This run uses the ASAP7 PDK with modified .lib files. The gates' delay, capacitance and power values were changed, so the results differ from those of the original ASAP7. The other PDK files (.lef, .gds, wire RC) are unchanged.

$ cat src/rtl/serial_subtractor.sv
`default_nettype none
// ============================================================================
//  Module   : serial_subtractor
//  Purpose  : Bit-serial subtractor. It recovers one adder operand from the
//             17-bit sum and the other operand: diff = sum_in - n2.
//             The difference is computed one bit per clock, LSB first.
//             Valid/ready handshake on the operand side and the result side.
//  Revision : 1.0  initial release
// ============================================================================
module serial_subtractor #(
    parameter int WIDTH = 16
) (
    input  logic             clk,
    input  logic             rst,
    input  logic             in_valid,
    output logic             in_ready,
    input  logic [WIDTH:0]   sum_in,
    input  logic [WIDTH-1:0] n2,
    output logic             out_valid,
    input  logic             out_ready,
    output logic [WIDTH-1:0] diff_out,
    output logic             neg,
    output logic             ovf
);

    // Counter must reach WIDTH, which is the index of the last bit edge.
    localparam int             c_cnt_w    = $clog2(WIDTH + 1);
    localparam logic [c_cnt_w-1:0] c_cnt_last = c_cnt_w'(WIDTH);

    localparam logic [1:0] c_st_idle  = 2'd0;
    localparam logic [1:0] c_st_shift = 2'd1;
    localparam logic [1:0] c_st_done  = 2'd2;

    logic [1:0]         r_state;
    logic [WIDTH:0]     r_a;        // minuend, shifted right one bit per edge
    logic [WIDTH:0]     r_b;        // zero-extended subtrahend, shifted likewise
    logic [WIDTH:0]     r_res;      // difference bits enter from the MSB side
    logic [c_cnt_w-1:0] r_cnt;
    logic               r_borrow;
    logic               r_out_valid;
    logic [WIDTH-1:0]   r_diff;
    logic               r_neg;
    logic               r_ovf;

    logic               w_a0;
    logic               w_b0;
    logic               w_d;
    logic               w_borrow_nxt;
    logic [WIDTH:0]     w_res_nxt;

    // Full-subtractor cell acting on the current LSBs of the operands.
    always_comb begin
        w_a0         = r_a[0];
        w_b0         = r_b[0];
        w_d          = w_a0 ^ w_b0 ^ r_borrow;
        w_borrow_nxt = (~w_a0 & w_b0) | (~(w_a0 ^ w_b0) & r_borrow);
        w_res_nxt    = {w_d, r_res[WIDTH:1]};
    end

    // Control FSM and datapath: accept, shift WIDTH+1 bits, hold result.
    always_ff @(posedge clk) begin
        if (rst) begin
            r_state     <= c_st_idle;
            r_a         <= '0;
            r_b         <= '0;
            r_res       <= '0;
            r_cnt       <= '0;
            r_borrow    <= 1'b0;
            r_out_valid <= 1'b0;
            r_diff      <= '0;
            r_neg       <= 1'b0;
            r_ovf       <= 1'b0;
        end else begin
            case (r_state)
                c_st_idle: begin
                    if (in_valid) begin
                        r_a      <= sum_in;
                        r_b      <= {1'b0, n2};
                        r_cnt    <= '0;
                        r_borrow <= 1'b0;
                        r_state  <= c_st_shift;
                    end
                end
                c_st_shift: begin
                    r_res    <= w_res_nxt;
                    r_a      <= {1'b0, r_a[WIDTH:1]};
                    r_b      <= {1'b0, r_b[WIDTH:1]};
                    r_borrow <= w_borrow_nxt;
                    r_cnt    <= r_cnt + 1'b1;
                    // Last bit edge: publish the result including this bit.
                    if (r_cnt == c_cnt_last) begin
                        r_state     <= c_st_done;
                        r_out_valid <= 1'b1;
                        r_diff      <= w_res_nxt[WIDTH-1:0];
                        r_neg       <= w_borrow_nxt;
                        r_ovf       <= w_res_nxt[WIDTH] & ~w_borrow_nxt;
                    end
                end
                c_st_done: begin
                    // Result fields stay as-is after the handshake.
                    if (out_ready) begin
                        r_out_valid <= 1'b0;
                        r_state     <= c_st_idle;
                    end
                end
                default: begin
                    r_state <= c_st_idle;
                end
            endcase
        end
    end

    assign in_ready  = (r_state == c_st_idle);
    assign out_valid = r_out_valid;
    assign diff_out  = r_diff;
    assign neg       = r_neg;
    assign ovf       = r_ovf;

endmodule
`default_nettype wire

$ cat config.mk
export PLATFORM = asap7
export DESIGN_NAME = serial_subtractor
export DESIGN_NICKNAME = d
export VERILOG_FILES = /design/src/rtl/serial_subtractor.sv
export SDC_FILE = /design/constraint.sdc
export NUM_CORES = 1
export LEC_CHECK = 0
export ABC_AREA = 1
export BUFFER_PORTS_ARGS = -buffer_cell BUFx3_ASAP7_75t_R
export CORE_ASPECT_RATIO = 1.1
export CORE_MARGIN = 2.5
export CORE_UTILIZATION = 55
export CORNER = TC
export CTS_BUF_LIST = BUFx4_ASAP7_75t_R BUFx8_ASAP7_75t_R
export CTS_CLUSTER_SIZE = 16
export DETAILED_ROUTE_END_ITERATION = 8
export PLACE_DENSITY = 0.78
export SYNTH_ARGS = -nofsm -noshare
export SYNTH_HDL_FRONTEND = slang
export SYNTH_SLANG_ARGS = --single-unit
export TC_NLDM_LIB_FILES = /design/modified/asap7sc7p5t_AO_RVT_TT_nldm_211120.lib /design/modified/asap7sc7p5t_INVBUF_RVT_TT_nldm_220122.lib /design/modified/asap7sc7p5t_OA_RVT_TT_nldm_211120.lib /design/modified/asap7sc7p5t_SIMPLE_RVT_TT_nldm_211120.lib /design/modified/asap7sc7p5t_SEQ_RVT_TT_nldm_220123.lib
export TNS_END_PERCENT = 30
$ cat constraint.sdc
# times in ps, capacitances in fF
create_clock -name clk -period 270 [get_ports clk]
set_clock_uncertainty 20 [all_clocks]
set_input_delay 27 -clock clk [delete_from_list [all_inputs] [get_ports clk]]
set_output_delay 27 -clock clk [all_outputs]
set_load 1 [all_outputs]
$ cat asap7_excerpts/config.mk
# Some lines of asap7/config.mk
# The design's config.mk overrides what is set with ?=.
export DONT_USE_CELLS          = *x1p*_ASAP7* *xp*_ASAP7*
export DONT_USE_CELLS          += SDF* ICG*
export IO_PLACER_H             ?= M4
export IO_PLACER_V             ?= M5
export PLACE_DENSITY ?= 0.60
export MIN_ROUTING_LAYER       ?= M2
export MIN_CLK_ROUTING_LAYER   ?= M4
export MAX_ROUTING_LAYER       ?= M7
$ cat asap7_excerpts/tech.lef
# Some lines of asap7/lef/asap7_tech_1x_201209.lef
LAYER M1
  TYPE ROUTING ;
  DIRECTION VERTICAL ;
  PITCH 0.036 ;
  WIDTH 0.018 ;
END M1
LAYER M2
  TYPE ROUTING ;
  DIRECTION HORIZONTAL ;
  WIDTH 0.018 ;
  PITCH 0.045 0.036 ;
END M2
LAYER M3
  TYPE ROUTING ;
  DIRECTION VERTICAL ;
  PITCH 0.036 ;
  WIDTH 0.018 ;
END M3
LAYER M4
  TYPE ROUTING ;
  DIRECTION HORIZONTAL ;
  PITCH 0.048 ;
  WIDTH 0.024 ;
END M4
LAYER M5
  TYPE ROUTING ;
  DIRECTION VERTICAL ;
  PITCH 0.048 ;
  WIDTH 0.024 ;
END M5
LAYER M6
  TYPE ROUTING ;
  DIRECTION HORIZONTAL ;
  PITCH 0.064 ;
  WIDTH 0.032 ;
END M6
LAYER M7
  TYPE ROUTING ;
  DIRECTION VERTICAL ;
  PITCH 0.064 ;
  WIDTH 0.032 ;
  TYPE ROUTING ;
  DIRECTION VERTICAL ;
END M7
# Some lines of asap7/lef/asap7sc7p5t_28_R_1x_220121a.lef
SITE asap7sc7p5t
  CLASS CORE ;
  SIZE 0.054 BY 0.270 ;
END asap7sc7p5t
$ cat asap7_excerpts/setRC.tcl
# Some lines of asap7/setRC.tcl
# Resistance in kohm and capacitance in fF, per um of wire. Final timing uses extracted values instead.
set_layer_rc -layer M2 -resistance 4.62311E-02 -capacitance 1.84542E-01
set_layer_rc -layer M3 -resistance 3.63251E-02 -capacitance 1.53955E-01
set_layer_rc -layer M4 -resistance 2.03083E-02 -capacitance 1.89434E-01
set_layer_rc -layer M5 -resistance 1.93005E-02 -capacitance 1.71593E-01
set_layer_rc -layer M6 -resistance 1.18619E-02 -capacitance 1.76146E-01
set_layer_rc -layer M7 -resistance 1.25311E-02 -capacitance 1.47030E-01
set_wire_rc -signal -resistance 3.23151E-02 -capacitance 1.73323E-01
set_wire_rc -clock -resistance 5.13971E-02 -capacitance 1.44549E-01
$ cat asap7_excerpts/modified/cells.lib
/* modified .lib: these are not the original PDK's values */
/* Excerpt of the modified library that the flow read. It holds, for a selection of cell families,
   the type with the most instances after synthesis of run 1. It also covers part of the worst setup
   path after synthesis of run 1. Delay tables are given for some arcs of that path, cut to the rows
   and columns near its slews and loads. Where several tables fit an arc's edges, the slowest sets
   its delay; tables that set no delay on this path are left out. Further tables are examples, with
   their first few index points only. All files have the units and conditions of the first.
   Everything else is left out. */
/* /design/modified/asap7sc7p5t_AO_RVT_TT_nldm_211120.lib (modified) */
library (asap7sc7p5t_AO_RVT_TT_nldm_211120) {
  delay_model : table_lookup;
  capacitive_load_unit (1,ff);
  leakage_power_unit : "1pW";
  time_unit : "1ps";
  voltage_unit : "1V";
  input_threshold_pct_fall : 50;
  input_threshold_pct_rise : 50;
  nom_voltage : 0.7;
  output_threshold_pct_fall : 50;
  output_threshold_pct_rise : 50;
  slew_lower_threshold_pct_fall : 10;
  slew_lower_threshold_pct_rise : 10;
  slew_upper_threshold_pct_fall : 90;
  slew_upper_threshold_pct_rise : 90;
  lu_table_template (delay_template_7x7_x1) {
    variable_1 : input_net_transition;
    variable_2 : total_output_net_capacitance;
  }
  power_lut_template (power_template_7x7_x1) {
    variable_1 : input_transition_time;
    variable_2 : total_output_net_capacitance;
  }
  cell (AOI21x1_ASAP7_75t_R) {
    area : 0.11664;
    leakage_power () {
      value : 187.899;
    }
    pin (Y) {
      direction : output;
      function : "(!A1 * !B) + (!A2 * !B)";
      timing () {
        related_pin : "A2";
        timing_sense : negative_unate;
        timing_type : combinational;
        cell_rise (delay_template_7x7_x1) {
          index_1 ("5, 10, 20");
          index_2 ("0.36, 0.72, 1.44");
          values ( \
            "8.46362, 9.84326, 12.5592", \
            "9.7968, 11.1597, 13.9092", \
            "11.9703, 13.5516, 16.4829" \
          );
        }
      }
      internal_power () {
        related_pin : "B";
        when : "(!A1 * !A2)";
        rise_power (power_template_7x7_x1) {
          index_1 ("5, 10, 20");
          index_2 ("0.36, 0.72");
          values ( \
            "0.182633, 0.185475", \
            "0.178497, 0.182031", \
            "0.178308, 0.178264" \
          );
        }
      }
    }
    pin (A1) {
      direction : input;
      capacitance : 1.60203;
    }
    pin (A2) {
      direction : input;
      capacitance : 1.38714;
    }
    pin (B) {
      direction : input;
      capacitance : 1.63349;
    }
  }
}
/* /design/modified/asap7sc7p5t_INVBUF_RVT_TT_nldm_220122.lib (modified) */
library (asap7sc7p5t_INVBUF_RVT_TT_nldm_211120) {
  lu_table_template (delay_template_7x7_x1) {
    variable_1 : input_net_transition;
    variable_2 : total_output_net_capacitance;
  }
  cell (BUFx2_ASAP7_75t_R) {
    area : 0.0729;
    leakage_power () {
      value : 180.082;
    }
    pin (Y) {
      direction : output;
      function : "A";
      timing () {
        related_pin : "A";
        timing_sense : positive_unate;
        timing_type : combinational;
        cell_rise (delay_template_7x7_x1) {
          index_1 ("5, 10");
          index_2 ("1.44, 2.88, 5.76");
          values ( \
            "11.826, 14.1413, 18.3136", \
            "13.0674, 15.3341, 19.5828" \
          );
        }
      }
    }
    pin (A) {
      direction : input;
      capacitance : 0.657163;
    }
  }
  cell (INVx1_ASAP7_75t_R) {
    area : 0.04374;
    leakage_power () {
      value : 56.2747;
    }
    pin (Y) {
      direction : output;
      function : "!A";
      timing () {
        related_pin : "A";
        timing_sense : negative_unate;
        timing_type : combinational;
        cell_rise (delay_template_7x7_x1) {
          index_1 ("5, 10, 20, 40");
          index_2 ("0.72, 1.44, 2.88");
          values ( \
            "7.45972, 10.6286, 16.8215", \
            "9.39531, 12.5452, 18.6979", \
            "12.5207, 16.4901, 22.8578", \
            "16.9451, 22.3545, 30.495" \
          );
        }
      }
    }
    pin (A) {
      direction : input;
      capacitance : 0.892696;
    }
  }
}
/* /design/modified/asap7sc7p5t_OA_RVT_TT_nldm_211120.lib (modified) */
library (asap7sc7p5t_OA_RVT_TT_nldm_211120) {
  lu_table_template (delay_template_7x7_x1) {
    variable_1 : input_net_transition;
    variable_2 : total_output_net_capacitance;
  }
  cell (OA21x2_ASAP7_75t_R) {
    area : 0.10206;
    leakage_power () {
      value : 172.487;
    }
    pin (Y) {
      direction : output;
      function : "(A1 * B) + (A2 * B)";
      timing () {
        related_pin : "A1";
        timing_sense : positive_unate;
        timing_type : combinational;
        cell_rise (delay_template_7x7_x1) {
          index_1 ("5, 10");
          index_2 ("1.44, 2.88");
          values ( \
            "23.5591, 27.6782", \
            "25.2578, 29.3741" \
          );
        }
      }
    }
    pin (A1) {
      direction : input;
      capacitance : 0.610152;
    }
    pin (A2) {
      direction : input;
      capacitance : 0.64338;
    }
    pin (B) {
      direction : input;
      capacitance : 0.629919;
    }
  }
}
/* /design/modified/asap7sc7p5t_SIMPLE_RVT_TT_nldm_211120.lib (modified) */
library (asap7sc7p5t_SIMPLE_RVT_TT_nldm_211120) {
  lu_table_template (delay_template_7x7_x1) {
    variable_1 : input_net_transition;
    variable_2 : total_output_net_capacitance;
  }
  power_lut_template (power_template_7x7_x1) {
    variable_1 : input_transition_time;
    variable_2 : total_output_net_capacitance;
  }
  cell (AND3x1_ASAP7_75t_R) {
    area : 0.08748;
    leakage_power () {
      value : 148.117;
    }
    pin (Y) {
      direction : output;
      function : "(A * B * C)";
      timing () {
        related_pin : "A";
        timing_sense : positive_unate;
        timing_type : combinational;
        cell_rise (delay_template_7x7_x1) {
          index_1 ("5, 10");
          index_2 ("0.72, 1.44");
          values ( \
            "17.7416, 20.8053", \
            "18.7912, 21.8932" \
          );
        }
      }
    }
    pin (A) {
      direction : input;
      capacitance : 0.62514;
    }
    pin (B) {
      direction : input;
      capacitance : 0.586196;
    }
    pin (C) {
      direction : input;
      capacitance : 0.585427;
    }
  }
  cell (FAx1_ASAP7_75t_R) {
    area : 0.20412;
    leakage_power () {
      value : 299.186;
    }
    pin (CON) {
      direction : output;
      function : "(!A * !B) + (!A * !CI) + (!B * !CI)";
      timing () {
        related_pin : "B";
        timing_sense : negative_unate;
        timing_type : combinational;
        when : "(A * !CI)";
        cell_fall (delay_template_7x7_x1) {
          index_1 ("20, 40");
          index_2 ("1.44, 2.88");
          values ( \
            "23.2901, 31.2057", \
            "29.1887, 37.2544" \
          );
        }
      }
    }
    pin (SN) {
      direction : output;
      function : "(A * B * !CI) + (A * !B * CI) + (!A * B * CI) + (!A * !B * !CI)";
      timing () {
        related_pin : "CON";
        timing_sense : negative_unate;
        timing_type : combinational_rise;
        when : "(!A * !B * CI)";
        cell_rise (delay_template_7x7_x1) {
          index_1 ("40, 80");
          index_2 ("1.44, 2.88, 5.76");
          values ( \
            "25.6633, 34.2863, 50.1006", \
            "34.3164, 45.8378, 63.8538" \
          );
        }
      }
    }
    pin (A) {
      direction : input;
      capacitance : 2.21062;
    }
    pin (B) {
      direction : input;
      capacitance : 2.41602;
    }
    pin (CI) {
      direction : input;
      capacitance : 1.8083;
    }
  }
  cell (NAND2x1_ASAP7_75t_R) {
    area : 0.08748;
    leakage_power () {
      value : 118.606;
    }
    pin (Y) {
      direction : output;
      function : "(!A) + (!B)";
      timing () {
        related_pin : "A";
        timing_sense : negative_unate;
        timing_type : combinational;
        cell_fall (delay_template_7x7_x1) {
          index_1 ("40, 80");
          index_2 ("0.72, 1.44");
          values ( \
            "14.148, 17.4507", \
            "17.4252, 21.9488" \
          );
        }
      }
    }
    pin (A) {
      direction : input;
      capacitance : 1.26743;
    }
    pin (B) {
      direction : input;
      capacitance : 1.26762;
    }
  }
  cell (NOR2x1_ASAP7_75t_R) {
    area : 0.08748;
    leakage_power () {
      value : 94.3722;
    }
    pin (Y) {
      direction : output;
      function : "(!A * !B)";
      timing () {
        related_pin : "A";
        timing_sense : negative_unate;
        timing_type : combinational;
        cell_rise (delay_template_7x7_x1) {
          index_1 ("5, 10");
          index_2 ("0.72, 1.44, 2.88");
          values ( \
            "7.88173, 10.2644, 14.9582", \
            "9.15863, 11.5601, 16.2783" \
          );
        }
      }
    }
    pin (A) {
      direction : input;
      capacitance : 1.00136;
    }
    pin (B) {
      direction : input;
      capacitance : 1.01718;
    }
  }
  cell (OR3x1_ASAP7_75t_R) {
    area : 0.08748;
    leakage_power () {
      value : 158.058;
    }
    pin (Y) {
      direction : output;
      function : "(A) + (B) + (C)";
      timing () {
        related_pin : "C";
        timing_sense : positive_unate;
        timing_type : combinational;
        cell_fall (delay_template_7x7_x1) {
          index_1 ("5, 10, 20");
          index_2 ("0.72, 1.44");
          values ( \
            "19.0132, 21.4443", \
            "19.7703, 22.2161", \
            "21.1905, 23.6329" \
          );
        }
      }
      internal_power () {
        related_pin : "C";
        rise_power (power_template_7x7_x1) {
          index_1 ("5, 10, 20");
          index_2 ("0.72, 1.44");
          values ( \
            "0.0985304, 0.102653", \
            "0.0948975, 0.0989434", \
            "0.0911163, 0.0942798" \
          );
        }
      }
    }
    pin (A) {
      direction : input;
      capacitance : 0.63883;
    }
    pin (B) {
      direction : input;
      capacitance : 0.597307;
    }
    pin (C) {
      direction : input;
      capacitance : 0.597616;
    }
  }
}
/* /design/modified/asap7sc7p5t_SEQ_RVT_TT_nldm_220123.lib (modified) */
library (asap7sc7p5t_SEQ_RVT_TT_nldm_220123) {
  lu_table_template (delay_template_7x7) {
    variable_1 : input_net_transition;
    variable_2 : total_output_net_capacitance;
  }
  power_lut_template (passive_power_template_7x1) {
    variable_1 : input_transition_time;
  }
  cell (DFFHQNx1_ASAP7_75t_R) {
    area : 0.2916;
    leakage_power () {
      value : 257.305;
    }
    pin (QN) {
      direction : output;
      function : "IQN";
      timing () {
        related_pin : "CLK";
        timing_sense : non_unate;
        timing_type : rising_edge;
        cell_fall (delay_template_7x7) {
          index_1 ("5, 10, 20");
          index_2 ("1.44, 2.88");
          values ( \
            "34.9341, 40.672", \
            "36.1329, 41.8713", \
            "38.3912, 44.1285" \
          );
        }
      }
    }
    pin (CLK) {
      direction : input;
      capacitance : 0.617157;
      internal_power () {
        when : "(!D * !QN)";
        fall_power (passive_power_template_7x1) {
          index_1 ("5, 10");
          values ( \
            "0.504977, 0.501956" \
          );
        }
      }
    }
    pin (D) {
      direction : input;
      capacitance : 0.726469;
    }
    ff (IQN,IQNN) {
      clocked_on : "CLK";
      next_state : "!D";
    }
  }
}
# results with the modified .lib
# [The excerpt's cells in the synthesized netlist of run 1]
[synth_cells_by_type] cell_type="DFFHQNx1" count=76 total_area_um2=22.162
[synth_cells_by_type] cell_type="INVx1" count=74 total_area_um2=3.237
[synth_cells_by_type] cell_type="OR3x1" count=46 total_area_um2=4.024
[synth_cells_by_type] cell_type="NOR2x1" count=41 total_area_um2=3.587
[synth_cells_by_type] cell_type="AOI21x1" count=37 total_area_um2=4.316
[synth_cells_by_type] cell_type="OA21x2" count=35 total_area_um2=3.572
[synth_cells_by_type] cell_type="BUFx2" count=18 total_area_um2=1.312
[synth_cells_by_type] cell_type="AND3x1" count=6 total_area_um2=0.525
[synth_cells_by_type] cell_type="NAND2x1" count=4 total_area_um2=0.350
[synth_cells_by_type] cell_type="FAx1" count=1 total_area_um2=0.204
[synth_cells_by_type] cell_type="types not in the excerpt (18)" count=104 total_area_um2=11.416
[synth_cells_by_type] cell_type="total" count=442 total_area_um2=54.704

# [Slew, load and delay along the worst setup path after synthesis of run 1]
# OpenSTA, ideal clock, no wires.
[synth_path_start] kind="register -> register" launch_clk_at_ps=0.0
[synth_path_arcs] cell_type="DFFHQNx1" arc="CLK to QN" edge_in_out="rise to fall" input_transition_ps=0.0 load_fF=1.71 cell_delay_ps=34.8
[synth_path_arcs] cell_type="INVx1" arc="A to Y" edge_in_out="fall to rise" input_transition_ps=18.5 load_fF=2.41 cell_delay_ps=20.2
[synth_path_arcs] cell_type="FAx1" arc="B to CON" edge_in_out="rise to fall" input_transition_ps=27.2 load_fF=2.66 cell_delay_ps=32.1
[synth_path_arcs] cell_type="FAx1" arc="CON to SN" edge_in_out="fall to rise" input_transition_ps=45.4 load_fF=1.87 cell_delay_ps=29.5
[synth_path_arcs] cell_type="NAND2x1" arc="A to Y" edge_in_out="rise to fall" input_transition_ps=61.1 load_fF=0.60 cell_delay_ps=15.2
[synth_path_arcs] cell_type="OR3x1" arc="C to Y" edge_in_out="fall to fall" input_transition_ps=18.4 load_fF=1.39 cell_delay_ps=23.2
[synth_path_arcs] cell_type="AOI21x1" arc="A2 to Y" edge_in_out="fall to rise" input_transition_ps=11.4 load_fF=0.73 cell_delay_ps=11.5
[synth_capture] t_arrival_ps=166.6 t_required_ps=235.3 slack_ps=68.7

# results with the modified .lib
==> metrics.md, run 1 <==
| Metric | Value |
|---|---|
| M4 GRT Util | 0.0260 |
| Final Util | 0.657 |
| Worst setup EP type | flop |
| Number of global-route vias before repair | roughly 3500 |
| Peak fanout along the critical path | between 40 and 50 |
| Dpl ws | between 40 and 50 ps |
| Cts-stage hold buffer count | 10 |
| Max Cap Viol | 0 |
| Worst hold path class | primary input to flop |
| Outcome | completed |
| CTS Buffer Depth | 2 |
| Most frequent cells in the layout | DFFHQNx1, INVx1, BUFx3 |
| GPL Wtd Cong | approximately 0.52 |
| Antenna Nets Post-Route | 0 |
| Via density | between 6 and 7 |
| Yosys reg bits | 76 |
| Setup tns final | 0 ps |
| Critical path startpoint category | flop |
| Reg2reg path depth | 7 |
| Final wirelength | 975 microns |
| LEAKAGE | 65.8 nW |
| Largest net degree at the start of global routing | between 40 and 50 |
| CTS tree | built |
| TritonCTS buffer count | 9 |
| Post-layout instance area | ~62 sq um |
| Die X | between 10 and 15 microns |
| Tmin final | 228 ps |
| Multi-input logic area | 25.5 sq um |
| Post-Layout Cell Count | approximately 580 |
| Die Y | 15.5 microns |
| WHS | 0.824 ps |
| Grt peak-use layer | M2 |
| Via count | between 3000 and 4000 |
| Drt first-iter violations | 108 |
| IO buf count | 56 |
| Synth cell types | 28 |
| Overall Global Routing Usage | 0.0541 |
| Syn-to-layout area delta | 13.3% |
| Register area share after synthesis | 0.405 |
| Core ar. | approximately 94 sq um |
| Final Net Count | approximately 540 |
| Worst slew margin | 0.661 |
| Peak supply drop | approximately 3500 uV |
| Slew Viols, Final | 0 |
| Clock transition at path regs | between 15 and 20 ps |
| H-Tree Depth | 3 |
| Post-route DRC | 0 |
| Max Clk Rate | around 4400 MHz |
| DRT Pass-1 Iters | 3 |
| M2 GRT Util | 0.125 |
| Post-Synthesis Net Count | 480 |
| Row count | 37 |
| CP Data Required Time | ~290 ps |
| Root Buffer | BUFx4 |
| Fill count | slightly above 500 |
| # Post-CTS Setup Buffers | 0 |
| Hold depth | 4 |
| Final Hold Violating Endpoints | 0 |
| Cells after DPL | roughly 550 |
| Routed len/inst | approximately 1.7 microns |
| Initial Util | 0.579 |
| Final worst path period share | 0.846 |
| DIE AREA | approximately 220 sq um |
| RSZ-0062 raised after global routing | no |
| Congestion Overflow GR | 0 |
| Worst path arrival time | approximately 250 ps |
| I/O pins | 57 |
| Total power | about 670 uW |
| Crit path kind | flop to flop |
| Post-DP HPWL | between 600 and 700 microns |
| Yosys warnings | 1 |
| Syn avg cell area | 0.124 sq um |
| Slew @ Worst Pin | between 100 and 150 ps |
| Seq. cell area | about 22 sq um |
| Post-Syn Area | 54.7 sq um |
| ANT cells | 0 |
| GR Util M3 | 0.0922 |
| Pwr/cell area | about 11000 nW/um^2 |
| Area after DPL | about 60 sq um |
| Post-synthesis cell count | ~440 |
| Post-CTS resize count | 0 |
| Final worst-path setup slack | between 40 and 50 ps |
| Worst skew pair latency | between 40 and 50 ps |
| Final Setup Violations | 0 |
| Leading cell type in the layout, fill and taps excluded | DFFHQNx1 |
| First-pass GRT wire length | between 1500 and 2000 microns |
| Fraction of layout cells with a size suffix above 1 | 0.323 |
| Clk sinks | 76 |
-- synth_stat cells --
master / n / area share
DFFHQNx1: 76 / 0.41
INVx1: 74 / 0.059
OR3x1: 46 / 0.074
NOR2x1: 41 / 0.066
AOI21x1: 37 / 0.079
OA21x2: 35 / 0.065
AO21x1: 34 / 0.054
BUFx2: 18 / 0.024
OAI21x1: 18 / 0.038
OA211x2: 15 / 0.032
AND3x1: 6 / 0.0096
BUFx3: 6 / 0.0096
BUFx6f: 5 / 0.013
AND2x2: 4 / 0.0064
INVx2: 4 / 0.0043
NAND2x1: 4 / 0.0064
AOI22x1: 3 / 0.0080
BUFx12f: 3 / 0.014
AND3x2: 2 / 0.0037
NAND2x2: 2 / 0.0053
NOR2x2: 2 / 0.0053
AND3x4: 1 / 0.0037
AND4x1: 1 / 0.0019
BUFx4f: 1 / 0.0021
FAx1: 1 / 0.0037
INVx3: 1 / 0.0013
NOR3x1: 1 / 0.0029
OR2x2: 1 / 0.0016
-- worst paths after layout --
path | from | slack [ps] | end
worst min register to register | r_res[1] | 30 | diff_out[0]
worst max-delay path | r_state[1] | 42 | r_cnt[4]
worst max register to register | r_state[1] | 42 | r_cnt[4]
worst min-delay path | n2[5] | 0.8 | r_b[5]
-- registers in the layout, indices dropped and copies added, names as in the netlist --
register / flops
neg: 1
diff_out: 16
ovf: 1
r_state: 2
out_valid: 1
r_a: 17
r_borrow: 1
r_res: 16
r_b: 16
r_cnt: 5
-- worst max-delay path: stages, from the launching register on --
cell and delay (ps):
DFFHQNx1 53, INVx2 21, BUFx3 45, NOR3x1 30, NOR2x2 15, AOI21x1 12, NOR2x1 11, NOR2x1 8
-- power by group --
| part | internal, mW | switching [mW] | total (mW) | leakage [nW] |
|---|---|---|---|---|
| combinational | 0.0490 | 0.0842 | 0.133 | 44.3 |
| sequential | 0.317 | 0.0134 | 0.330 | 19.0 |
| clock | 0.0655 | 0.141 | 0.207 | 2.52 |
| total | 0.431 | 0.239 | 0.670 | 65.8 |
-- per-layer routing --
layer | up-vias | wire, microns
M5 | 0 | 53
M3 | 180 | 424
M2 | 1959 | 391
M6 | 0 | 0
M7 | - | 0
M1 | 1547 | -
M4 | 38 | 105
-- layout make-up --
class                   instances  share of cell area
multi-input cells             254               0.412
flip-flops and latches         76               0.357
repair buffers                 79               0.112
inverters                      79              0.0574
well taps                      74              0.0348
clock buffers                  12              0.0221
clock inverters                 4             0.00447
-- cells by family (layout without fill, tap and decap cells) --
family,after synthesis,in the layout,synth area share
AOI/OAI and AO/OA,142,142,0.277
buffers and inverters,112,174,0.128
and+or+nand+nor,111,111,0.186
DFF,76,76,0.405
adders and majority gates,1,1,0.00373
No activity file was read; power rests on OpenSTA's default activity.
==> run 2, diff against run 1 <==
Settings changed: CORE_UTILIZATION 55 to 54, PLACE_DENSITY 0.78 to 0.8.
Clock period 270 ps to 200 ps, I/O delays scaled along.
# results with the modified .lib
==> metrics.md, run 2 (synthesized netlist as in run 1, its figures left out) <==
| Metric | Value |
|---|---|
| Root Buffer | BUFx4 |
| Peak fanout along the critical path | 32 |
| Final Net Count | roughly 600 |
| Final worst path period share | 0.999 |
| CTS Buffer Depth | 2 |
| Outcome | completed |
| Max reg flops | 17 |
| Critical path startpoint category | flop |
| Worst skew pair latency | around 44 ps |
| Peak supply drop | 5160 uV |
| Slew @ Worst Pin | between 70 and 80 ps |
| TritonCTS buffer count | 9 |
| Post-Layout Cell Count | 626 |
| Leading cell type in the layout, fill and taps excluded | DFFHQNx1 |
| Clk sinks | 76 |
| CP Data Required Time | roughly 210 ps |
| Most frequent cells in the layout | DFFHQNx1, INVx1, BUFx3 |
| Drt first-iter violations | 62 |
| Worst setup EP type | flop |
| Crit path kind | flop to flop |
| Pwr/cell area | about 14000 nW/um^2 |
| CP startpoint | r_state[1] |
| GPL Wtd Cong | about 0.52 |
| Die X | about 15 microns |
| Worst slew margin | 0.777 |
| Clock transition at path regs | roughly 19 ps |
| Hold depth | 5 |
| I/O pins | 57 |
| H-Tree Depth | 3 |
| IO buf count | 56 |
| Worst R2R Setup Slack | between 0.1 and 0.15 ps |
| Reg2Reg Capture Point | r_b[3] |
| Congestion Overflow GR | 0 |
| Slew Viols, Final | 0 |
| ANT cells | 0 |
| Routed len/inst | roughly 1.6 microns |
| Die Y | about 16 microns |
| Worst setup path endpoint | r_b[3] |
| Row count | 38 |
| Setup tns final | 0 ps |
| Area after DPL | 61.2 sq um |
| Reg2reg path depth | 5 |
| Fraction of layout cells with a size suffix above 1 | 0.385 |
| Total power | 903 uW |
| Fill count | around 520 |
| LEAKAGE | roughly 74 nW |
| WHS | 1.57 ps |
| Cells after DPL | 563 |
| Final Hold Violating Endpoints | 0 |
| Worst r2r src | r_state[1] |
| Post-DP HPWL | 701 microns |
| Initial Util | 0.558 |
| Seq. cell area | 22.2 sq um |
| Core ar. | between 90 and 100 sq um |
| Via density | 6.15 |
| Number of global-route vias before repair | 3710 |
| First-pass GRT wire length | approximately 1700 microns |
| Post-route DRC | 0 |
| Post-layout instance area | around 66 sq um |
| Overall Global Routing Usage | 0.0555 |
| Via count | between 3000 and 4000 |
| Antenna Nets Post-Route | 0 |
| Final Setup Violations | 0 |
| Tmin final | around 200 ps |
| Syn-to-layout area delta | 21.1% |
| Max Clk Rate | around 5000 MHz |
| DRT Pass-1 Iters | 2 |
| CTS tree | built |
| DIE AREA | around 230 sq um |
| Final wirelength | ~1000 microns |
| Max Cap Viol | 0 |
| Multi-input logic area | about 26 sq um |
| Largest Register | r_a |
| Worst path arrival time | 215 ps |
| Worst hold path class | primary input to flop |
| Largest net degree at the start of global routing | 41 |
| RSZ-0062 raised after global routing | yes |
==> run 2: cell count changes in the layout (fill, tap and decap cells not counted) <==
cell      delta
DFFHQNx1     -1
BUFx4        +2
INVx2        +2
BUFx10       +1
BUFx3        +6
BUFx8        -2
INVx4        -1
BUFx2       +30
DFFHQNx2     +1
INVx1        -2
BUFx6f      +10
==> run 2: routing by layer <==
layer	GRT usage	wire, microns	vias to the layer above
M7	0	0	-
M6	0	0	0
M5	0.0232	41	0
M4	0.0252	93	35
M3	0.103	482	168
M2	0.121	396	2006
M1	-	-	1640
==> run 2: stage by stage <==
step                 util  setup WS (ps)
floorplan               -           1.67
global placement    0.624         -0.122
detailed placement  0.624          -7.43
CTS                 0.674          0.661
global route        0.675          -1.84
finish              0.675          0.147
==> run 2: critical path, cell delays in order (launching register included) <==
cell and delay (ps):
DFFHQNx1 43, INVx2 21, NOR2x2 16, BUFx6f 17, OA21x2 42, AOI21x1 13
==> run 2: repair_timing <==
action	CTS	global route
endpoints found under the hold margin	41	0
endpoints found under the setup margin	2	4
setup buffers	2	2
hold buffers	44	0
cloned	0	0
resized for setup	2	1
pin swaps	3	2
==> run 2: how the worst min path moves through the flow <==
stage | end | from | slack, ps
5_1_grt | r_b[14] | n2[14] | 0.01
4_1_cts | r_b[14] | n2[14] | 0.5
2_1_floorplan | r_a[16] | sum_in[16] | 7
3_3_place_gp | r_b[15] | n2[15] | 19
3_5_place_dp | r_b[15] | n2[15] | 20
6_report | r_b[14] | n2[14] | 2
==> run 2: power breakdown <==
group | internal (mW) | switching [mW] | leakage (nW)
clock | 0.0751 | 0.180 | 2.06
sequential | 0.428 | 0.0167 | 19.1
combinational | 0.0803 | 0.123 | 52.6
==> run 2: layout make-up <==
type / instances / area share
multi-input cells: 254 / 0.385
flip-flops and latches: 76 / 0.335
repair buffers: 126 / 0.171
inverters: 79 / 0.0544
well taps: 76 / 0.0335
clock buffers: 12 / 0.0185
clock inverters: 3 / 0.00264
==> run 3, diff against run 2 <==
Settings changed: ABC_AREA 1 to 0, CORE_UTILIZATION 54 to 53, PLACE_DENSITY 0.8 to 0.79, TNS_END_PERCENT 30 to unset.
# results with the modified .lib
==> metrics.md, run 3 <==
| Metric | Value |
|---|---|
| Final worst path period share | 1.06 |
| Top-count cell post-synth | DFFHQNx1 |
| Max Cap Viol | 0 |
| Congestion Overflow GR | 0 |
| CP Data Required Time | approximately 210 ps |
| Clk sinks | between 70 and 80 |
| TritonCTS buffer count | 9 |
| Antenna Nets Post-Route | 0 |
| Pwr/cell area | approximately 13000 nW/um^2 |
| Via count | between 3000 and 4000 |
| Core ar. | between 90 and 100 sq um |
| Main synth FF type | DFFHQNx1 |
| Synth area leader | DFFHQNx1 |
| Cells after DPL | between 400 and 500 |
| Row count | 37 |
| DRT Pass-1 Iters | 3 |
| Ys async rst share | 0 |
| Crit path kind | flop to flop |
| Syn avg cell area | between 0.1 and 0.15 sq um |
| Worst path arrival time | around 230 ps |
| DIE AREA | between 200 and 250 sq um |
| Worst R2R Setup Slack | -12 ps |
| First-pass GRT wire length | between 1500 and 2000 microns |
| Worst setup EP type | flop |
| Post-Layout Cell Count | a little under 600 |
| Number of global-route vias before repair | approximately 3700 |
| Register area share after synthesis | 0.435 |
| Post-DP HPWL | just under 700 microns |
| Failing checks | setup timing |
| Yosys reg bits | 76 |
| Seq. cell area | roughly 22 sq um |
| Largest Register | r_a |
| Top cells by count, synth | DFFHQNx1, NAND2x1, OA21x2 |
| CTS Buffer Depth | 2 |
| Post-Syn Area | just over 50 sq um |
| Post-route DRC | 0 |
| Final worst-path setup slack | -11.6 ps |
| Root Buffer | BUFx4 |
| P_int | approximately 570 uW |
| Area after DPL | ~60 sq um |
| Max reg flops | 17 |
| RSZ-0062 raised after global routing | yes |
| Fill count | a little under 400 |
| Leading cell type in the layout, fill and taps excluded | BUFx3 |
| Post-Synthesis Net Count | around 400 |
| Post-layout instance area | roughly 67 sq um |
| Final Hold Violating Endpoints | 0 |
| I/O pins | 57 |
| IO buf count | 56 |
| Overall Global Routing Usage | 0.0594 |
| Setup tns final | -492 ps |
| Worst slew margin | 0.743 |
| Peak supply drop | 5780 uV |
| H-Tree Depth | 3 |
| Via density | about 6.4 |
| Synth top area share | 0.435 |
| Final Util | 0.723 |
| Final Net Count | 545 |
| Final wirelength | between 1000 and 1500 microns |
| Clock Power Share | 0.320 |
| Post-synthesis cell count | between 300 and 400 |
| Peak fanout along the critical path | 20 |
| Outcome | complete, but fails checks |
| GPL Wtd Cong | between 0.5 and 0.6 |
| Clock transition at path regs | approximately 24 ps |
| Most frequent cells in the layout | BUFx3, DFFHQNx1, BUFx2 |
| CTS tree | built |
| Die X | about 14 microns |
| Critical path startpoint category | flop |
| Routed len/inst | approximately 1.8 microns |
| Worst hold path class | primary input to flop |
| Max Clk Rate | ~4700 MHz |
| Yosys warnings | 1 |
| Tmin final | 212 ps |
| Dpl ws | -11.3 ps |
| Initial Util | 0.549 |
| ANT cells | 0 |
| Final Setup Violations | roughly 60 |
| Drt first-iter violations | between 90 and 100 |
| Worst skew pair latency | about 47 ps |
| Sequential Power Share | 0.496 |
| Slew Viols, Final | 0 |
| Psw | between 300 and 400 uW |
| Largest cells by area after synthesis | DFFHQNx1, AOI221x1, NAND2x1 |
| Sw Share | 0.375 |
| Synth cell types | 30 |
| WHS | 3.70 ps |
| Syn-to-layout area delta | 31.6% |
| Total power | approximately 900 uW |
| Largest net degree at the start of global routing | 26 |
| Comb pwr share | 0.184 |
| Fraction of layout cells with a size suffix above 1 | 0.527 |
| Slew @ Worst Pin | 82.4 ps |
| LEAKAGE | roughly 74 nW |
| Multi-input logic area | about 25 sq um |
| Die Y | 15.3 microns |
run 3: cell count changes after synthesis, moves of 3 or more:
cell	change
NAND2x1	+58
OR3x1	-42
INVx1	-38
AOI21x1	-34
NOR2x1	-32
AO21x1	-29
AOI221x1	+29
OA211x2	+21
OAI21x1	-15
BUFx2	+6
BUFx3	-4
INVx2	-4
AOI22x1	-3
OR4x1	+3
run 3: worst max-delay path: stages (launching register included):
cell and delay, ps:
DFFHQNx1 52, INVx5 14, BUFx3 18, NAND2x2 19, BUFx10 24, OA21x2 31
AOI221x1 16
run 3: routing by layer:
layer | track usage | routed length [microns]
M6 | 0 | 0
M7 | 0 | 0
M4 | 0.0322 | 104
M3 | 0.120 | 504
M2 | 0.117 | 386
M5 | 0.0203 | 39
run 3: cell families after synthesis:
logic type	after synthesis	synth area share
AOI/OAI and AO/OA	118	0.309
adders and majority gates	1	0.00400
buffers and inverters	68	0.0864
DFF	76	0.435
and+or+nand+nor	94	0.166
run 3: area by class of cell:
cell class	instances	area share
tap	74	0.0322
timing repair buffer	169	0.222
clock buffer	10	0.0152
inverter	37	0.0254
multi-input combinational	214	0.367
clock inverter	6	0.00804
sequential	76	0.330
run 3: repair_timing:
action                                 4_1_cts  5_1_grt
setup buffers                                3        2
pin swaps                                    5        8
gates cloned                                 4        0
setup endpoints to repair                   58       64
hold buffers                                66        1
endpoints found under the hold margin       34        1
resized for setup                            7        1
run 3: power groups by stage:
stage                     clock, mW  combinational, mW  sequential, mW
after floorplan                   0              0.107           0.461
after global placement            0              0.140           0.463
after detailed placement          0              0.142           0.464
after CTS                     0.291              0.164           0.449
after global routing          0.307              0.175           0.450
final                         0.290              0.166           0.449
run 3: worst paths after layout:
kind              to  cells after the start  startpoint
max reg2reg   r_a[0]                      6  r_state[0]
min reg2reg   r_a[2]                      1      r_a[2]
max           r_a[0]                      6  r_state[0]
min          r_a[12]                      4    in_valid
